[config.mk]
export PLATFORM = asap7
export DESIGN_NAME = csa16_seq_arb
export DESIGN_NICKNAME = d
export VERILOG_FILES = /design/src/rtl/csa16_seq_arb.sv
export SDC_FILE = /design/constraint.sdc
export NUM_CORES = 1
export LEC_CHECK = 0
export ABC_AREA = 1
export BUFFER_PORTS_ARGS = -buffer_cell BUFx4_ASAP7_75t_R
export CORE_ASPECT_RATIO = 0.8
export CORE_UTILIZATION = 40
export CORNER = TC
export DETAILED_ROUTE_END_ITERATION = 7
export PLACE_DENSITY = 0.7
export SYNTH_ARGS = -nofsm -noshare
export SYNTH_HDL_FRONTEND = slang
export SYNTH_SLANG_ARGS = --single-unit
[constraint.sdc]
# times in ps, capacitances in fF
create_clock -name clk -period 1060 [get_ports clk]
set_input_delay 53 -clock clk [delete_from_list [all_inputs] [get_ports clk]]
set_output_delay 53 -clock clk [all_outputs]
set_load 2 [all_outputs]
[src/rtl/csa16_seq_arb.sv]
// csa16_seq_arb: two-requester round-robin sequencer that performs WORDS x 16-bit additions
// on one shared carry-select adder, least-significant slice first.

module csa16bits (
    input  logic [15:0] a,
    input  logic [15:0] b,
    input  logic        cin,
    output logic [15:0] s,
    output logic        cout
);
    logic [8:0] lo;
    logic [8:0] hi0;
    logic [8:0] hi1;
    assign lo   = {1'b0, a[7:0]} + {1'b0, b[7:0]} + {8'd0, cin};
    assign hi0  = {1'b0, a[15:8]} + {1'b0, b[15:8]};
    assign hi1  = hi0 + 9'd1;
    assign s    = {lo[8] ? hi1[7:0] : hi0[7:0], lo[7:0]};
    assign cout = lo[8] ? hi1[8] : hi0[8];
endmodule

module csa16_seq_arb #(
    parameter int n     = 16,
    parameter int WORDS = 4,
    parameter int W     = n * WORDS
) (
    input  logic         clk,
    input  logic         rst,
    input  logic         req0_valid,
    output logic         req0_ready,
    input  logic [W-1:0] req0_a,
    input  logic [W-1:0] req0_b,
    input  logic         req0_cin,
    input  logic         req1_valid,
    output logic         req1_ready,
    input  logic [W-1:0] req1_a,
    input  logic [W-1:0] req1_b,
    input  logic         req1_cin,
    output logic         rsp_valid,
    input  logic         rsp_ready,
    output logic         rsp_id,
    output logic [W-1:0] rsp_s,
    output logic         rsp_cout,
    output logic         busy
);
    localparam int IW = $clog2(WORDS);
    typedef enum logic [1:0] {IDLE, RUN, DONE} state_t;
    state_t state, nxt;
    logic [W-1:0] a_r, b_r, s_r;
    logic [IW-1:0] idx;
    logic carry, id_r, cout_r, ptr;
    logic g0, g1, grant, last, co;
    logic [n-1:0] sum;

    csa16bits adder (
        .a(a_r[n*idx +: n]),
        .b(b_r[n*idx +: n]),
        .cin(carry),
        .s(sum),
        .cout(co)
    );

    // ptr names the requester that wins when both are valid
    assign g0    = req0_valid & (~req1_valid | ~ptr);
    assign g1    = req1_valid & (~req0_valid | ptr);
    assign grant = req0_ready | req1_ready;
    assign last  = idx == IW'(WORDS - 1);

    always_ff @(posedge clk) state <= rst ? IDLE : nxt;

    always_comb begin
        nxt = state;
        nxt = state == IDLE ? ((req0_valid | req1_valid) ? RUN : IDLE) :
              state == RUN  ? (last ? DONE : RUN) :
              state == DONE ? (rsp_ready ? IDLE : DONE) : IDLE;
    end

    always_comb begin
        req0_ready = ~rst & (state == IDLE) & g0;
        req1_ready = ~rst & (state == IDLE) & g1;
        rsp_valid  = state == DONE;
        busy       = state != IDLE;
        rsp_id     = id_r;
        rsp_s      = s_r;
        rsp_cout   = cout_r;
    end

    // carry register takes cin at grant so slice 0 needs no special case
    always_ff @(posedge clk) begin
        if (rst) begin
            a_r    <= '0;
            b_r    <= '0;
            s_r    <= '0;
            idx    <= '0;
            carry  <= 1'b0;
            id_r   <= 1'b0;
            cout_r <= 1'b0;
            ptr    <= 1'b0;
        end else if (grant) begin
            a_r   <= g1 ? req1_a : req0_a;
            b_r   <= g1 ? req1_b : req0_b;
            carry <= g1 ? req1_cin : req0_cin;
            id_r  <= g1;
            idx   <= '0;
            ptr   <= ~g1;
        end else if (state == RUN) begin
            s_r[n*idx +: n] <= sum;
            carry           <= co;
            idx             <= idx + IW'(1);
            if (last) cout_r <= co;
        end
    end
endmodule

==> results of run 1 <==
==> worst paths after layout <==
check	from	end	slack, ps	depth (start not counted)
max	idx[0]	rsp_s[14]	314	15
min	req0_a[0]	a_r[0]	2	2
max reg2reg	idx[0]	rsp_s[14]	314	15
min reg2reg	rsp_s[35]	rsp_s[35]	54	1
==> metal layers <==
layer  vias up  GRT usage [%]
M6           0              0
M2        6784          26.40
M7           -              0
M4         243          5.337
M3         934          20.95
M1        4861              -
M5           0          4.111
==> kinds of logic (layout without fill, tap and decap cells) <==
logic type / Yosys count / count (layout) / share of synthesized area [%]
compound gates: 470 / 470 / 33.92
xor+xnor: 21 / 21 / 2.128
flops: 200 / 200 / 36.54
fa+ha+maj: 7 / 7 / 0.8038
buf+inv: 284 / 574 / 10.19
simple gates: 289 / 289 / 16.41
==> stage by stage <==
stage                     setup slack (ps)  cell area [um2]  hold slack (ps)  total power, mW  utilization, %
after floorplan                      508.4            159.6            51.38           0.3940               -
after global placement               339.3            190.1            53.00           0.4414           48.58
after detailed placement             323.7            190.1            54.21           0.4424           48.58
after CTS                            317.2            198.3           0.3785           0.6725           50.66
after global routing                 285.4            199.2         0.005988           0.6871           50.90
final                                314.2            199.2            1.739           0.6716           50.90
==> power breakdown <==
| group | switching, mW | leakage [nW] | internal [mW] |
|---|---|---|---|
| Combinational | 0.0873 | 134 | 0.0823 |
| Sequential | 0.0132 | 44.5 | 0.253 |
| Clock | 0.100 | 11.6 | 0.135 |
==> final cells by class <==
type / count / area (um2)
clock buffers: 21 / 6.371
inverters: 192 / 8.500
fillers: 2008 / 192.2
multi-input cells: 787 / 85.03
clock inverters: 10 / 1.793
well taps: 130 / 3.791
flip-flops and latches: 200 / 58.33
repair buffers: 351 / 35.41
==> flip-flops by register name (all words and copies together), names as in the netlist <==
register / flops
a_r: 64
b_r: 64
rsp_s: 64
idx: 2
state: 2
carry: 1
ptr: 1
rsp_cout: 1
rsp_id: 1
==> timing repair <==
item,CTS,global route
hold buffers,0,13
gates resized for setup,0,0
endpoints found under the hold margin,0,13
==> layout by cell type (no fill, tap or decap), types with 15 or more instances in the layout <==
cell type | Yosys | routed
AOI21x1 | 67 | 67
INVx1 | 190 | 188
AO22x1 | 88 | 88
AO21x1 | 104 | 104
NOR2x1 | 126 | 126
AOI22x1 | 15 | 15
NAND2x1 | 51 | 51
BUFx16f | 0 | 16
AND2x2 | 92 | 92
BUFx4 | 0 | 332
DFFHQNx1 | 200 | 199
OA21x2 | 52 | 52
AO221x1 | 36 | 36
AO32x1 | 58 | 58
OAI21x1 | 43 | 43
==> metrics.txt, run 1 <==
clk sinks=200; highest routed layer=M5; htree depth=4; Post-Route Skew=8.529 ps; Synth top area share=36.54%; worst path arrival time=806 ps; cell family with most CP delay=simple AND/OR/NAND/NOR gates; DR iter-0 viols=358; vias in the first global route=11.75k; Placer Congestion=0.5889; Clk Latency, worst-skew pair=83 ps; Num CTS Buffers=17; DR vias/cell=7.582; Max VDD drop=1418 uV; critical path class=reg -> reg; critical-path maximum fanout=39; Placed Cells=1647; Port Buffers=332; Initial DRT Pass Iterations=4; fraction of layout cells with a size suffix above 1=36.39%; Top Ports=333; Area Growth Syn to Fin=24.82%; DR WL M3=2041 um; CP max stage cell=DFFHQNx2; fin nets=1817; Cells after Synth=1271; Power Dens Cells=3371 nW/um2; Post-synth top cells=DFFHQNx1, INVx1, NOR2x1; total die area=483.4 um2; worst path required time=1120 ps; Slew Viols, Final=0; Non-Filler Instances=1691; Rows=65; Initial Util=40.78%; worst slew pin tran=319.4 ps; die height=19.87 um; RSZ-0062 raised after global routing=no; crit end category=flip-flop; Main synth FF type=DFFHQNx1; antenna-violating nets left=0; grt ovf=0; CTS root buf=BUFx8; FMAX=1.341 GHz; Tcrit/Tclk final=70.36%; sequential-to-total area share from yosys stat=36.54%; relative slew slack=0.1796%; CTS tree=done; Static Leak=190.0 nW; syn nets=1539; post-DR wirelength/cell=2.789 um; Critical Path Max Stage Delay=142 ps; post-route minimum period=745.8 ps; library cells used by synthesis=37; DRT Wirelength=4716 um; Setup-failing EPs final=0; worst path bufs/invs=2; #FFs+latches synth=200; Async S/R FF share, synth=0%; M4 WL post-DR=548 um; postcts setup bufs=0; CP Cell Sequence=INVx4, NOR2x2, INVx1, OAI22x1, AO221x1, NAND2x1, AND2x2, AOI21x1, FAx1, NOR3x1, OAI21x1, NOR2x2, NAND3x2, NAND2x1, AOI21x1; maxcap violations=0; count leader, synth=DFFHQNx1; Fin. Hold Viols=0; DPL Wire Length=3610 um; status=completed; cell taking the most area after synthesis=DFFHQNx1; top post-synthesis cells by area=DFFHQNx1, AO22x1, NOR2x1, AO21x1, INVx1; pin count of the biggest net entering global routing=104; setup TNS=0 ps; syn avg cell area=0.1256 um2; M2 Wirelength=1821 um; Worst setup SP type=flip-flop; Total GRT Usage=11.54%; Post-Syn Area=159.6 um2; Die X=24.33 um; Syn. warnings=1; n_diodes=0; Tightest Hold Check Type=in -> reg; deepest clock path buffer count=2; first-pass GRT wire length=6788 um; vias=12.82k; Core Box Area=391.4 um2; clk slew on worst S/H paths=16 ps; Remaining DRCs=0
(Power assumes the default switching activity.)
==> run 2, diff against run 1 <==
- clock period: 1060 -> 700 ps (I/O delays scaled with it)
==> run 2 against run 1 <==
  * Sequential power is 50% higher
  * First-iteration DRC count fell by 10%
  * Clock power increased by 47%
  * Total power increased by 53%
  * Critical path depth shrank 9
  * Die area unchanged
  * Clock skew grew 0.71 ps
  * Worst setup slack got worse by 220 ps
  * Global-route usage rose by 0.43 points
  * Final cell count grew 9.6%
  * Non-clock buffer count up 161
==> metrics.txt, run 2 (same netlist as run 1, synthesis figures left out) <==
DRT Wirelength=4835 um; Top Ports=333; Core Box Area=391.4 um2; worst path required time=665 ps; Non-Filler Instances=1853; clk sinks=200; total die area=483.4 um2; relative slew slack=10.91%; Clk Latency, worst-skew pair=84 ps; Tightest Hold Check Type=in -> reg; pin count of the biggest net entering global routing=96; deepest clock path buffer count=2; commonest cells after routing, fill and taps aside=BUFx4, DFFHQNx1, INVx1, BUFx2, NOR2x1; critical-path maximum fanout=46; RSZ-0062 raised after global routing=no; setup TNS=0 ps; Post-Route Skew=9.235 ps; M4 WL post-DR=568 um; hold buffers post-CTS=159; crit end category=output pin; htree depth=4; Max VDD drop=2040 uV; grt ovf=0; worst slew pin tran=285.1 ps; Setup-failing EPs final=0; worst path bufs/invs=2; Slew Viols, Final=0; DR iter-0 viols=321; DR vias/cell=7.332; post-DR wirelength/cell=2.609 um; Port Buffers=332; critical path class=reg -> out; multi-input logic area=85.03 um2; first-pass GRT wire length=7109 um; Initial Util=40.78%; hold depth=4; status=completed; worst path arrival time=572 ps; fill count=1951; post-cts resize count=0; post-route minimum period=607.1 ps; Num CTS Buffers=17; Worst setup SP type=flip-flop; postcts setup bufs=0; M2 Wirelength=1873 um; Die X=24.33 um; Power Dens Cells=4830 nW/um2; die height=19.87 um; DPL Wire Length=3620 um; CTS tree=done; CP Cell Sequence=NAND2x1, AO21x1, NOR2x1, AND2x2, BUFx3, BUFx4; FMAX=1.647 GHz; n_diodes=0; clk slew on worst S/H paths=15 ps; Critical Path Stages=6; Area Growth Syn to Fin=32.89%; Placed Cells=1651; DR WL M3=2121 um; Total GRT Usage=11.97%; cell family with most CP delay=simple AND/OR/NAND/NOR gates; CTS root buf=BUFx8; vias in the first global route=12.61k; Rows=65; maxcap violations=0; FF-to-FF path depth=16; Tcrit/Tclk final=86.72%; vias=13.59k; CP max stage cell=NOR2x1; most common cell after layout, fill and taps aside=BUFx4; register area=58.33 um2; Fin. Hold Viols=0; Static Leak=202.4 nW; antenna-violating nets left=0; Remaining DRCs=0; Placer Congestion=0.5887; Critical Path Max Stage Delay=108 ps; fin nets=1978; fraction of layout cells with a size suffix above 1=42.37%; Initial DRT Pass Iterations=4
[run 2: cell types whose count changed in the layout (fill, tap and decap cells not counted), moves of 2 or more]
| cell | before | now |
|---|---|---|
| BUFx2 | 14 | 171 |
| BUFx3 | 5 | 8 |
| CKINVDCx5p33 | 2 | 5 |
| BUFx24 | 2 | 0 |
| CKINVDCx8 | 0 | 2 |
| INVx5 | 2 | 0 |
| INVx8 | 2 | 0 |
[run 2: layout make-up]
class	count	area share [%]
Multi-Input combinational cell	787	40.09
Sequential cell	200	27.50
Timing Repair Buffer	512	22.28
Tap cell	130	1.787
Inverter	192	4.007
Clock inverter	13	1.746
Clock buffer	19	2.591
[run 2: worst register-to-register path, delay by kind of cell, from the launching register on]
family                     cells  stage delay [ps]
AOI/OAI and AO/OA              6              162
buffers and inverters          2               77
xor gates and xnor gates       1               26
adders and majority gates      2               80
DFF                            1               66
and+or+nand+nor                5              175
[run 2: path summary, 6_finish.rpt]
kind | from | to | slack (ps)
setup / recovery | state[1] | req1_ready | 93
hold / removal | rsp_ready | state[1] | 3
setup reg to reg | idx[0] | rsp_s[47] | 97
hold reg to reg | rsp_s[19] | rsp_s[19] | 56
[run 2: power by group]
| group | total [mW] | internal [mW] | switching (mW) |
|---|---|---|---|
| clock | 0.345 | 0.181 | 0.163 |
| combinational | 0.279 | 0.139 | 0.140 |
| sequential | 0.401 | 0.383 | 0.0175 |
| total | 1.02 | 0.704 | 0.321 |
[run 2: layer usage]
metal	global-route usage [%]	share of wire [%]
M2	28.23	39
M3	22.05	44
M4	4.653	12
M5	3.745	5.5
M6	0.01307	0
M7	0.09433	0.083
[run 2: metrics by stage]
stage | utilization (%) | cell area [um2] | power, mW | hold WS, ps | worst slack, ps
6_report | 54.20 | 212.1 | 1.025 | 3.131 | 92.93
5_1_grt | 54.20 | 212.1 | 1.050 | 0.009041 | 67.54
4_1_cts | 53.99 | 211.3 | 1.025 | 0.07507 | 91.74
3_5_place_dp | 48.68 | 190.5 | 0.6706 | 55.29 | 104.5
3_3_place_gp | 48.68 | 190.5 | 0.6695 | 55.71 | 111.9
2_1_floorplan | - | 159.6 | 0.5966 | 44.57 | 148.4
